## src/rtl/frontend_detect_ctrl.sv

```systemverilog
// frontend_detect_ctrl -- frontend plugin detection controller.
//
// Synchronizes the raw module ID pins and waits for the connector to settle.
// The ID is then sampled until NR_MATCH consecutive identical samples are seen.
// The confirmed ID is latched onto plugin_sel, and plugin IO is armed for two
// cycles before running. A plugin error, or an unplugged/unknown ID (all-zeros
// or all-ones), parks the block in a sticky FAULT state. rescan restarts the
// detection.
//
// Optional feature (macro FRONTEND_ID_WATCH_EN): hot-swap watch. When enabled,
// an ID that differs from plugin_sel for NR_MATCH consecutive cycles in RUN or
// FAULT restarts the detection.
//
// Ports:
//   clk, rst      : system clock and synchronous active-high reset
//   id_in         : raw module ID pins (asynchronous)
//   rescan        : single-cycle request to redo detection
//   plugin_error  : error flag from the selected plugin
//   plugin_sel    : latched ID selecting the plugin
//   plugin_en     : plugin IO enable (high only in RUN)
//   id_valid      : plugin_sel holds a confirmed ID
//   fault         : sticky fault flag
//   state_o       : FSM state (SETTLE=0 SAMPLE=1 ARM=2 RUN=3 FAULT=4)
module frontend_detect_ctrl #(
  parameter int ID_WIDTH      = 8,
  parameter int SETTLE_CYCLES = 1000,
  parameter int NR_MATCH      = 3
) (
  input  logic                clk,
  input  logic                rst,
  input  logic [ID_WIDTH-1:0] id_in,
  input  logic                rescan,
  input  logic                plugin_error,
  output logic [ID_WIDTH-1:0] plugin_sel,
  output logic                plugin_en,
  output logic                id_valid,
  output logic                fault,
  output logic [2:0]          state_o
);

  typedef enum logic [2:0] {
    SETTLE = 3'd0,
    SAMPLE = 3'd1,
    ARM    = 3'd2,
    RUN    = 3'd3,
    FAULT  = 3'd4
  } state_t;

  localparam logic [15:0] SETTLE_LAST = 16'(SETTLE_CYCLES - 1);
  localparam logic [3:0]  MATCH_N     = 4'(NR_MATCH);

  state_t              state_q, state_d;
  logic [ID_WIDTH-1:0] sync1_q, sync2_q;
  logic [ID_WIDTH-1:0] ref_q, ref_d, sel_q, sel_d;
  logic [1:0]          fill_q, fill_d;
  logic [15:0]         cnt_q, cnt_d;
  logic [3:0]          match_q, match_d;
  logic                arm_q, arm_d;
  logic                valid_q, valid_d, fault_q, fault_d, en_q;
  logic                id_bad;
`ifdef FRONTEND_ID_WATCH_EN
  logic [3:0]          wcnt_q, wcnt_d;
`endif

  assign id_bad = (sel_q == '0) || (sel_q == '1);

  always_comb begin
    state_d = state_q;
    ref_d   = ref_q;
    sel_d   = sel_q;
    cnt_d   = cnt_q;
    match_d = match_q;
    arm_d   = arm_q;
    valid_d = valid_q;
    fault_d = fault_q;
    // The synchronizer is cleared by reset, so its output is meaningless
    // until two edges have refilled it. Settling starts only after that.
    fill_d  = (fill_q == 2'd2) ? fill_q : fill_q + 2'd1;
`ifdef FRONTEND_ID_WATCH_EN
    wcnt_d  = '0;
`endif
    case (state_q)
      SETTLE: begin
        if (fill_q == 2'd2) begin
          if (cnt_q == SETTLE_LAST) begin
            cnt_d   = '0;
            ref_d   = sync2_q;
            match_d = 4'd1;
            state_d = SAMPLE;
          end else begin
            cnt_d = cnt_q + 16'd1;
          end
        end
      end
      SAMPLE: begin
        if (match_q >= MATCH_N) begin
          sel_d   = ref_q;
          valid_d = 1'b1;
          arm_d   = 1'b0;
          state_d = ARM;
        end else if (sync2_q == ref_q) begin
          match_d = match_q + 4'd1;
        end else begin
          cnt_d   = '0;
          state_d = SETTLE;
        end
      end
      ARM: begin
        if (!arm_q) begin
          arm_d = 1'b1;
        end else if (id_bad) begin
          fault_d = 1'b1;
          state_d = FAULT;
        end else begin
          state_d = RUN;
        end
      end
      RUN: begin
        if (plugin_error) begin
          fault_d = 1'b1;
          state_d = FAULT;
        end
      end
      FAULT: ;
      default: begin
        cnt_d   = '0;
        state_d = SETTLE;
      end
    endcase
`ifdef FRONTEND_ID_WATCH_EN
    if ((state_q == RUN || state_q == FAULT) && (sync2_q != sel_q)) begin
      if (({1'b0, wcnt_q} + 5'd1) >= 5'(NR_MATCH)) begin
        valid_d = 1'b0;
        cnt_d   = '0;
        state_d = SETTLE;
      end else begin
        wcnt_d = wcnt_q + 4'd1;
      end
    end
`endif
    // rescan beats every other transition (only rst is stronger)
    if (rescan) begin
      fault_d = 1'b0;
      valid_d = 1'b0;
      arm_d   = 1'b0;
      cnt_d   = '0;
      state_d = SETTLE;
`ifdef FRONTEND_ID_WATCH_EN
      wcnt_d  = '0;
`endif
    end
  end

  always_ff @(posedge clk) begin
    if (rst) begin
      state_q <= SETTLE;
      sync1_q <= '0;
      sync2_q <= '0;
      ref_q   <= '0;
      sel_q   <= '0;
      fill_q  <= '0;
      cnt_q   <= '0;
      match_q <= '0;
      arm_q   <= 1'b0;
      valid_q <= 1'b0;
      fault_q <= 1'b0;
      en_q    <= 1'b0;
`ifdef FRONTEND_ID_WATCH_EN
      wcnt_q  <= '0;
`endif
    end else begin
      state_q <= state_d;
      sync1_q <= id_in;
      sync2_q <= sync1_q;
      ref_q   <= ref_d;
      sel_q   <= sel_d;
      fill_q  <= fill_d;
      cnt_q   <= cnt_d;
      match_q <= match_d;
      arm_q   <= arm_d;
      valid_q <= valid_d;
      fault_q <= fault_d;
      // Registered from the next state, so plugin_en falls on the same edge
      // that leaves RUN.
      en_q    <= (state_d == RUN);
`ifdef FRONTEND_ID_WATCH_EN
      wcnt_q  <= wcnt_d;
`endif
    end
  end

  assign plugin_sel = sel_q;
  assign plugin_en  = en_q;
  assign id_valid   = valid_q;
  assign fault      = fault_q;
  assign state_o    = state_q;

endmodule

```

## config.mk

```make
export PLATFORM = ihp-sg13g2
export DESIGN_NAME = frontend_detect_ctrl
export DESIGN_NICKNAME = d
export VERILOG_FILES = /design/src/rtl/frontend_detect_ctrl.sv
export SDC_FILE = /design/constraint.sdc
export NUM_CORES = 1
export LEC_CHECK = 0
export ABC_CLOCK_PERIOD_IN_PS = 1150
export BUFFER_PORTS_ARGS = -buffer_cell sg13g2_buf_1
export CORE_MARGIN = 25
export CORE_UTILIZATION = 39
export DETAILED_ROUTE_END_ITERATION = 16
export GPL_ROUTABILITY_DRIVEN = 0
export HOLD_SLACK_MARGIN = 0.08
export SYNTH_ARGS = -nofsm -noshare
export SYNTH_HDL_FRONTEND = slang
export SYNTH_SLANG_ARGS = --single-unit
```

## constraint.sdc

```tcl
create_clock -name clk -period 1.15 [get_ports clk]
set_input_delay 0.115 -clock clk [delete_from_list [all_inputs] [get_ports clk]]
set_output_delay 0.115 -clock clk [all_outputs]
set_load 0.02 [all_outputs]
```

==> results of run 1 <==
layout make-up:
type | instances | area [µm²]
clock buffer | 29 | 479.0
clock inverter | 3 | 16.33
tie | 61 | 442.7
timing repair buffer | 109 | 992.5
multi-input combinational | 218 | 2230
sequential | 61 | 3001
inverter | 10 | 54.43
fill | 728 | 5902
cell usage after synthesis, drive strengths merged:
| cell type | number |
|---|---|
| a21o | 1 |
| a21oi | 37 |
| a22oi | 1 |
| and2 | 8 |
| and3 | 2 |
| and4 | 3 |
| buf | 12 |
| dfrbpq | 61 |
| inv | 10 |
| mux2 | 8 |
| nand2 | 32 |
| nand2b | 5 |
| nand3 | 10 |
| nand3b | 5 |
| nand4 | 10 |
| nor2 | 19 |
| nor2b | 29 |
| nor3 | 6 |
| nor4 | 7 |
| o21ai | 20 |
| or2 | 2 |
| or3 | 2 |
| or4 | 2 |
| tiehi | 1 |
| xnor2 | 3 |
| xor2 | 6 |
metal layers:
metal   GRT usage  share of wire  up-vias
Metal5          0              0        -
Metal4          0          0.012        0
Metal3    0.06397           0.36       34
Metal2     0.1375           0.63     1094
Metal1          -              -     1399
flip-flops by register name (all words and copies together), names as in the netlist:
| signal | cells |
|---|---|
| state_o | 3 |
| plugin_en | 1 |
| ref_q | 8 |
| sync1_q | 8 |
| sync2_q | 8 |
| cnt_q | 16 |
| plugin_sel | 8 |
| fill_q | 2 |
| id_valid | 1 |
| arm_q | 1 |
| fault | 1 |
| match_q | 4 |
timing repair:
action | 4_1_cts | 5_1_grt
setup buffers | 6 | 13
gates resized for setup | 9 | 18
hold buffers | 10 | 0
setup endpoints to repair | 26 | 38
hold endpoints to repair | 12 | 0
pin swaps | 11 | 27
where the power goes:
part           total, µW  switching (µW)  internal, µW
clock               1820             645          1170
combinational        214             116          98.0
sequential          2930            15.5          2920
total               4960             777          4190
metrics by stage:
stage	util	TNS [ns]	area [µm²]	worst slack [ns]	power (µW)
after floorplan	-	-2.854	5748	-0.1792	3071
after global placement	0.4795	-0.8013	6291	-0.07919	3137
after detailed placement	0.4795	-1.143	6291	-0.09603	3140
after CTS	0.5378	-0.1699	7054	-0.02404	5003
after global routing	0.5501	-1.735	7216	-0.09286	5148
final	0.5501	-0.5233	7216	-0.06203	4963
worst paths after layout:
| kind | end | from |
|---|---|---|
| max | match_q[0]$_SDFFE_PP0P_ | state_o[1]$_SDFF_PP0_ |
| min | plugin_en$_SDFF_PP0_ | plugin_error |
| max reg2reg | match_q[0]$_SDFFE_PP0P_ | state_o[1]$_SDFF_PP0_ |
| min reg2reg | sync2_q[0]$_SDFF_PP0_ | sync1_q[0]$_SDFF_PP0_ |
cell families after synthesis:
group	count (synthesis)
and+or+nand+nor	142
DFF	61
AOI/OAI and AO/OA	59
buffers and inverters	22
xor gates and xnor gates	9
muxes	8
other	1
worst max-delay path, delay by kind of cell, from the launching register on:
family	cells	cell delay, ns
compound gates	1	0.08
flops	1	0.20
simple gates	5	0.61
buf+inv	2	0.20
==> run metrics, run 1 <==
pins over their slew limit 0; CTS Buf Count 17; synthesized instance count 302; startpoint types flop; leading area contributor after synthesis sg13g2_dfrbpq_1; RSZ-0062 raised after global routing true; number of hold-slack violations in the final timing report 0; drt initial violations 94; number of remaining DRC errors 0; Root Driver sg13g2_buf_4; most frequent cells in the layout sg13g2_buf_1, sg13g2_tiehi, sg13g2_dfrbpq_1; slew at the pin with the worst max-slew slack 0.2010 ns; placeable core region 0.01312 mm²; dominant combinational cell family by area after synthesis simple AND/OR/NAND/NOR gates; start-to-end type of the worst setup path reg -> reg; chip height 166.6 µm; final worst-path cycle share 1.054; latest clock arrival within the worst-skew pair 0.33 ns; DIE AREA 0.02775 mm²; endpoint type of the worst setup path flop; largest clock skew in the final design 0.004952 ns; Congestion Overflow GR 0; longest individual stage delay on the worst path 0.20 ns; NumNets Final 490; vias after detailed routing 2527; Metal3 layer wire length in the routed design 3368 µm; Detailed Place HPWL 6705 µm; Yosys Warn Count 1; cell types with the largest area share after synthesis sg13g2_dfrbpq_1, sg13g2_a21oi_1, sg13g2_nor2b_1; residual antenna-violating net count after detailed routing 0; leakage 0.4049 µW; register area share after synthesis 0.5639; average routed wire per standard cell 19.03 µm; Power Density 687.8 mW/mm²; number of antenna violations at the first check in global routing 0; violations in the final reports max-fanout violations, negative setup slack; final wirelength 9346 µm; smallest setup slack after layout -0.06203 ns; clock tree from TritonCTS built; sinks on the clock net 61; number of global-route vias before repair 2501; Placement Rows 30; most common cell after layout, fill and taps aside sg13g2_buf_1; IR drop worst, VDD 9664 µV; Slowest cell on crit path sg13g2_dfrbpq_2; Total Routing Usage GR 0.04825; Horiz. Die Dim 166.6 µm; time the final worst path needs with I/O delays and setup 1.212 ns; worst-path maximum fanout 4; Post-Place Cells 430; chain of cells forming the critical path or3_1 -> nor3_2 -> nand4_1 -> buf_4 -> buf_1 -> a21oi_2 -> and3_1 -> nor3_1; outcome finished, violations left; pins over their fanout limit 1; Worst Reg2Reg Path Length in Cells 8; wire length on Metal4 115 µm; number of H-tree levels 4; CTS Buffer Depth 2; final setup violating endpoints 13; number of storage elements in the synthesis netlist 61; number of well taps 0; initial core utilization 0.4040; maximum number of pins on one net before global-route repair 17; clock slew seen by the registers of the worst setup and hold paths 0.03 ns; worst hold-check slack 0.1012 ns; type of the most critical hold path in -> reg; via count normalized by instance count 5.147; Cell variety after synth 31; IO Pins 26; Metal2 WL 5862 µm; area growth from synthesis to layout 36.15%; number of non-filler instances in the completed layout 491; mux cell area share after synthesis 0.02739; share of Yosys cell area claimed by the top area cell type 0.5639; fraction of synthesized cell area in xor and xnor cells 0.02465; share of layout cells above drive strength 1 0.1303; antenna diode count 0; Slew headroom 0.9198; compound-cell area share of the yosys netlist 0.1020; Register-to-Register Setup Slack -0.06 ns; global-route wire length before repair 15300 µm; Simple-Gate Fraction of Synth Area 0.2496; post-synthesis instance area 0.005300 mm²; average cell area after synthesis 17.55 µm²; Req. time, crit path 1.36 ns; number of detailed-route iterations in the first pass 4; hold-critical path depth 5; maxcap violations 0; upper clock frequency limit 825.1 MHz; CP arrival 1.42 ns; number of port buffers 25
No activity file was read; power rests on OpenSTA's default activity.
==> run 2, diff against run 1 <==
ABC_AREA = 1   (was unset)
==> run metrics, run 2 <==
synthesized instance count 316 (+4.6%); drt initial violations 137 (+46%); longest individual stage delay on the worst path 0.19 ns (about the same); CTS Buf Count 17 (unchanged); clock slew seen by the registers of the worst setup and hold paths 0.03 ns (about the same); smallest setup slack after layout -0.1138 ns (-0.05179 ns); total area of multi-input combinational cells 0.002126 mm² (-4.6%); Horiz. Die Dim 164.9 µm (-0.99%); vias after detailed routing 2669 (+5.6%); number of non-filler instances in the completed layout 539 (+9.8%); Register-to-Register Setup Slack -0.11 ns (-0.05 ns); final wirelength 9598 µm (+2.7%); Most common cell on crit path sg13g2_nand2_1; Congestion Overflow GR 0 (unchanged); Power Density 643.8 mW/mm² (-6.4%); pins over their slew limit 0 (unchanged); average cell area after synthesis 16.30 µm² (-7.1%); register area share after synthesis 0.5801 (+0.01628); clock tree from TritonCTS built; largest clock skew in the final design 0.006056 ns (+0.001104 ns); share of Yosys cell area claimed by the top area cell type 0.5801 (+0.01628); most frequently used cell type in the post-synthesis netlist sg13g2_dfrbpq_1; CTS Buffer Depth 2 (unchanged); upper clock frequency limit 791.3 MHz (-4.1%); startpoint types flop; number of hold-slack violations in the final timing report 0 (unchanged); Total Routing Usage GR 0.04857 (+0.0003227); violations in the final reports max-fanout violations, negative setup slack; chain of cells forming the critical path nand2_1 -> nand3_1 -> inv_1 -> nor2_2 -> nor3_2 -> nand2_2 -> buf_8 -> nor3_2 -> nand3_1 -> nand2_1 -> nand2_1 -> nor2b_1; share of layout cells above drive strength 1 0.2059 (+0.07559); IR drop worst, VDD 17630 µV (+82%); number of global-route vias before repair 2582 (+3.2%); cell types with the highest counts after synthesis sg13g2_dfrbpq_1, sg13g2_inv_1, sg13g2_nand2_1; Placement Rows 30 (unchanged); number of remaining DRC errors 0 (unchanged); Cell variety after synth 25 (-19%); final worst-path cycle share 1.099 (+0.04504); leakage 0.3793 µW (-6.3%); Post-Place Cells 466 (+8.4%); number of antenna violations at the first check in global routing 0 (unchanged); area growth from synthesis to layout 47.94%; Slowest cell on crit path sg13g2_dfrbpq_1; number of well taps 0 (unchanged); chip height 164.9 µm (-0.99%); average routed wire per standard cell 17.81 µm (-6.4%); Slew headroom 0.9005 (-0.01933); IO Pins 26 (unchanged); NumNets Final 538 (+9.8%); number of port buffers 25 (unchanged); start-to-end type of the worst setup path reg -> reg; buffering stage count on the worst path with inverters included 2 (unchanged); leading area contributor after synthesis sg13g2_dfrbpq_1; Layout fillers 690 (-5.2%); CP arrival 1.47 ns (+0.05 ns); DIE AREA 0.02720 mm² (-2.0%); number of flip-flops in the largest register 16 (unchanged); maxcap violations 0 (unchanged); number of H-tree levels 4 (unchanged); family with the most delay on the worst path simple AND/OR/NAND/NOR gates; number of storage elements in the synthesis netlist 61 (unchanged); antenna diode count 0 (unchanged); pre-CTS WS -0.2214 ns (-0.1253 ns); most common cell after layout, fill and taps aside sg13g2_buf_1; time the final worst path needs with I/O delays and setup 1.264 ns (+0.05179 ns); outcome finished, violations left; Yosys Warn Count 1 (unchanged); maximum number of pins on one net before global-route repair 17 (unchanged); most frequent cells in the layout sg13g2_buf_1, sg13g2_tiehi, sg13g2_dfrbpq_1; placeable core region 0.01295 mm² (-1.2%); RSZ-0062 raised after global routing true; pins over their fanout limit 1 (unchanged); Root Driver sg13g2_buf_4; via count normalized by instance count 4.952 (-3.8%); post-synthesis instance area 0.005151 mm² (-2.8%); Top reg by flops cnt_q; Detailed Place HPWL 6372 µm (-5.0%); number of detailed-route iterations in the first pass 5 (+1); area used by sequential logic in the layout 0.002999 mm² (about the same); global-route wire length before repair 14890 µm (-2.7%); residual antenna-violating net count after detailed routing 0 (unchanged); slew at the pin with the worst max-slew slack 0.2494 ns (+0.04846 ns); cell types with the largest area share after synthesis sg13g2_dfrbpq_1, sg13g2_nand2_1, sg13g2_a21oi_1; initial core utilization 0.3976 (-0.006392); final setup violating endpoints 26 (+13); sinks on the clock net 61 (unchanged); worst-path maximum fanout 6 (+2); Req. time, crit path 1.35 ns (about the same); most used flip-flop cell after synthesis sg13g2_dfrbpq_1; type of the most critical hold path in -> reg; endpoint type of the worst setup path flop; latest clock arrival within the worst-skew pair 0.33 ns (about the same)
==> run 2: cell types whose count changed in the layout (fill, tap and decap cells not counted), sizes merged, moves of 4 or more <==
cell	delta
inv	+34
buf	+27
nor3	+12
nand2	+10
mux2	-8
nor2	+8
a21oi	-7
and2	-6
o21ai	-6
nand3	+5
nand3b	-5
nor2b	-4
==> run 2: report_power, final <==
part           internal (µW)  switching [µW]
Sequential              2910            8.56
Clock                   1170             634
Combinational           88.4            96.7
Total                   4170             740
==> run 2: logic make-up (layout without fill, tap and decap cells) <==
logic type      count (synthesis)  in the layout  synth area share
flops                          61             61            0.5801
other cells                     1             61          0.001409
compound gates                 44             44           0.07855
xor+xnor                        9              9           0.02536
simple gates                  152            152            0.2596
buf+inv                        49            212           0.05495
==> run 2: cell type report <==
cell class                      count  area share
Multi-Input combinational cell    205      0.2790
Clock inverter                      3    0.002143
Timing Repair Buffer              136      0.1681
Tie cell                           61     0.05810
Inverter                           44     0.03619
Sequential cell                    61      0.3936
Clock buffer                       29     0.06286
==> run 2: through the flow <==
stage	hold WS, ns	util	instance area [µm²]	power (µW)	setup TNS [ns]
after floorplan	0.2051	-	5599	3030	-0.08081
after global placement	0.2467	0.4859	6294	3076	-2.106
after detailed placement	0.2483	0.4859	6294	3077	-2.842
after CTS	0.08697	0.5588	7239	4915	-1.011
after global routing	0.09460	0.5882	7620	5070	-4.567
final	0.09066	0.5882	7620	4906	-1.311
==> run 2: timing repair <==
item / in CTS / in global routing
pin swaps: 21 / 25
endpoints found under the setup margin: 31 / 39
gates resized for setup: 28 / 52
hold buffers: 10 / 0
setup buffers: 18 / 14
hold endpoints to repair: 12 / 0
==> run 2: path summary, 6_finish.rpt <==
check | startpoint | endpoint | depth (start not counted)
max | match_q[1]$_SDFFE_PP0P_ | cnt_q[15]$_SDFFE_PP0P_ | 12
min | rst | ref_q[6]$_SDFFE_PP0P_ | 3
max reg2reg | match_q[1]$_SDFFE_PP0P_ | cnt_q[15]$_SDFFE_PP0P_ | 12
min reg2reg | sync1_q[4]$_SDFF_PP0_ | sync2_q[4]$_SDFF_PP0_ | 1
==> run 2: metal layers <==
layer	track usage	vias up	wire length, µm
Metal5	0	-	8
Metal3	0.07172	80	3798
Metal1	-	1454	-
Metal2	0.1284	1133	5350
Metal4	0.0008459	2	441
==> run 2: worst min-delay path, cell delays in order <==
cell            delay, ns
sg13g2_buf_1         0.09
sg13g2_buf_2         0.14
sg13g2_a21oi_2       0.04
==> run 3, diff against run 2 <==
ABC_CLOCK_PERIOD_IN_PS = 1040   (was 1150)
clock period = 1.04 ns   (was 1.15 ns; I/O delays follow)
==> run metrics, run 3 (synthesis results as in run 2) <==
NumNets Final 558 (+3.7%); Register-to-Register Setup Slack -0.24 ns (-0.13 ns); start-to-end type of the worst setup path reg -> reg; power consumption 5412 µW (+10%); largest clock skew in the final design 0.003469 ns (-0.002587 ns); Slew headroom 0.9167 (+0.01615); Placement Rows 30 (unchanged); clock tree from TritonCTS built; Layout fillers 691 (+0.14%); IO Pins 26 (unchanged); Top reg by flops cnt_q; CTS Buf Count 17 (unchanged); average routed wire per standard cell 17.80 µm (about the same); Root Driver sg13g2_buf_4; worst-path maximum fanout 4 (-2); IR drop worst, VDD 13160 µV (-25%); number of detailed-route iterations in the first pass 4 (-1); type of the most critical hold path in -> reg; pins over their slew limit 0 (unchanged); Post-Place Cells 496 (+6.4%); Metal3 layer wire length in the routed design 4153 µm (+9.3%); violations in the final reports max-fanout violations, negative setup slack; hold-critical path depth 4 (+1); time the final worst path needs with I/O delays and setup 1.282 ns (+0.01850 ns); end of the worst register-to-register path cnt_q[4]$_SDFFE_PP0P_; latest clock arrival within the worst-skew pair 0.33 ns (about the same); leakage 0.3672 µW (-3.2%); most common cell after layout, fill and taps aside sg13g2_buf_1; startpoint types flop; instance area after placement 0.006613 mm² (+5.1%); Detailed Place HPWL 7016 µm (+10%); RSZ-0062 raised after global routing true; antenna diode count 0 (unchanged); Worst Reg2Reg Path Length in Cells 11 (-1); smallest setup slack after layout -0.2423 ns (-0.1285 ns); drt initial violations 132 (-3.6%); area growth from synthesis to layout 51.22%; Final Core Density 0.6013 (+0.01303); final worst-path cycle share 1.233 (+0.1340); Horiz. Die Dim 164.9 µm (unchanged); upper clock frequency limit 779.8 MHz (-1.4%); clock slew seen by the registers of the worst setup and hold paths 0.03 ns (about the same); number of global-route vias before repair 2734 (+5.9%); endpoint type of the worst setup path flop; Total Routing Usage GR 0.05193 (+0.003366); start point of the worst hold path rescan; most frequent cells in the layout sg13g2_buf_1, sg13g2_tiehi, sg13g2_dfrbpq_1; Req. time, crit path 1.25 ns (-0.10 ns); number of well taps 0 (unchanged); final design area excluding fillers 0.007789 mm² (+2.2%); sinks on the clock net 61 (unchanged); vias after detailed routing 2721 (+1.9%); number of hold-slack violations in the final timing report 0 (unchanged); number of antenna violations at the first check in global routing 0 (unchanged); global-route wire length before repair 16010 µm (+7.5%); hold-critical path endpoint arm_q$_SDFFE_PP0P_; maxcap violations 0 (unchanged); final wirelength 9895 µm (+3.1%); number of remaining DRC errors 0 (unchanged); slew at the pin with the worst max-slew slack 0.2089 ns (-0.04050 ns); worst reg2reg path startpoint state_o[0]$_SDFF_PP0_; wire length on Metal4 347 µm (-21%); pins over their fanout limit 1 (unchanged); share of layout cells above drive strength 1 0.2536 (+0.04766); via count normalized by instance count 4.894 (-1.2%); number of flip-flops in the largest register 16 (unchanged); number of H-tree levels 4 (unchanged); initial core utilization 0.3976 (unchanged); placeable core region 0.01295 mm² (unchanged); DIE AREA 0.02720 mm² (unchanged); maximum number of pins on one net before global-route repair 17 (unchanged); CTS Buffer Depth 2 (unchanged); residual antenna-violating net count after detailed routing 0 (unchanged); final setup violating endpoints 31 (+19%); Metal2 WL 5394 µm (+0.82%); CP arrival 1.49 ns (+0.02 ns); number of non-filler instances in the completed layout 556 (+3.2%); Power Density 694.7 mW/mm² (+7.9%); outcome finished, violations left; Congestion Overflow GR 0 (unchanged); number of port buffers 25 (unchanged); chip height 164.9 µm (unchanged)
==> run 3: changes by cell type in the layout (fill, tap and decap cells not counted), sizes merged <==
cell         change
buf             +19
dlygate4sd3      -2
==> run 3: timing repair <==
item,in CTS,in global routing
hold buffers,8,0
pin swaps,25,30
resized for setup,44,45
hold endpoints to repair,8,0
setup buffers,9,16
setup endpoints to repair,41,43
==> run 3: metal layers <==
layer / up-vias / track usage / share of wire
Metal4: 0 / 0 / 0.035
Metal2: 1161 / 0.1372 / 0.55
Metal5: - / 0 / 0
Metal3: 69 / 0.07747 / 0.42
Metal1: 1491 / - / -
==> run 3: cell type report <==
type	instances	area [µm²]	area share
repair buffers	156	1379	0.1770
flip-flops and latches	61	3006	0.3860
clock inverters	3	16.33	0.002096
clock buffers	26	457.2	0.05870
tie cells	61	442.7	0.05684
multi-input cells	205	2215	0.2844
inverters	44	272.2	0.03494
==> run 3: stage by stage <==
step | setup TNS (ns) | setup WS, ns | hold WS, ns
after CTS | -3.830 | -0.1886 | 0.08180
after floorplan | -1.964 | -0.1421 | 0.1941
after global placement | -3.472 | -0.1668 | 0.2478
after detailed placement | -4.316 | -0.2009 | 0.2478
final | -5.062 | -0.2423 | 0.09990
after global routing | -8.378 | -0.3339 | 0.1041
==> run 3: critical path, stage by stage (launching register included) <==
cell,delay (ns)
sg13g2_dfrbpq_2,0.20
sg13g2_inv_2,0.03
sg13g2_nor3_2,0.14
sg13g2_nand2_2,0.08
sg13g2_nor2_2,0.06
sg13g2_nand3_1,0.12
sg13g2_nand2_2,0.10
sg13g2_inv_4,0.05
sg13g2_a21oi_2,0.11
sg13g2_buf_2,0.13
sg13g2_o21ai_1,0.06
sg13g2_nor2b_1,0.06
==> run 3: report_power, final <==
| group | switching [µW] | total, µW | internal (µW) |
|---|---|---|---|
| sequential | 9.88 | 3230 | 3220 |
| clock | 703 | 1970 | 1260 |
| combinational | 111 | 220 | 109 |
==> run 3: worst max-delay path by stage <==
stage                                   to             startpoint  depth (start not counted)  slack, ns
floorplan           cnt_q[14]$_SDFFE_PP0P_  cnt_q[0]$_SDFFE_PP0P_                         10      -0.14
global placement     cnt_q[2]$_SDFFE_PP0P_  state_o[2]$_SDFF_PP0_                          9      -0.17
detailed placement   cnt_q[8]$_SDFFE_PP0P_  state_o[2]$_SDFF_PP0_                         10      -0.20
CTS                  cnt_q[4]$_SDFFE_PP0P_  state_o[0]$_SDFF_PP0_                         11      -0.19
global route         cnt_q[4]$_SDFFE_PP0P_  state_o[1]$_SDFF_PP0_                         10      -0.33
finish               cnt_q[4]$_SDFFE_PP0P_  state_o[0]$_SDFF_PP0_                         11      -0.24
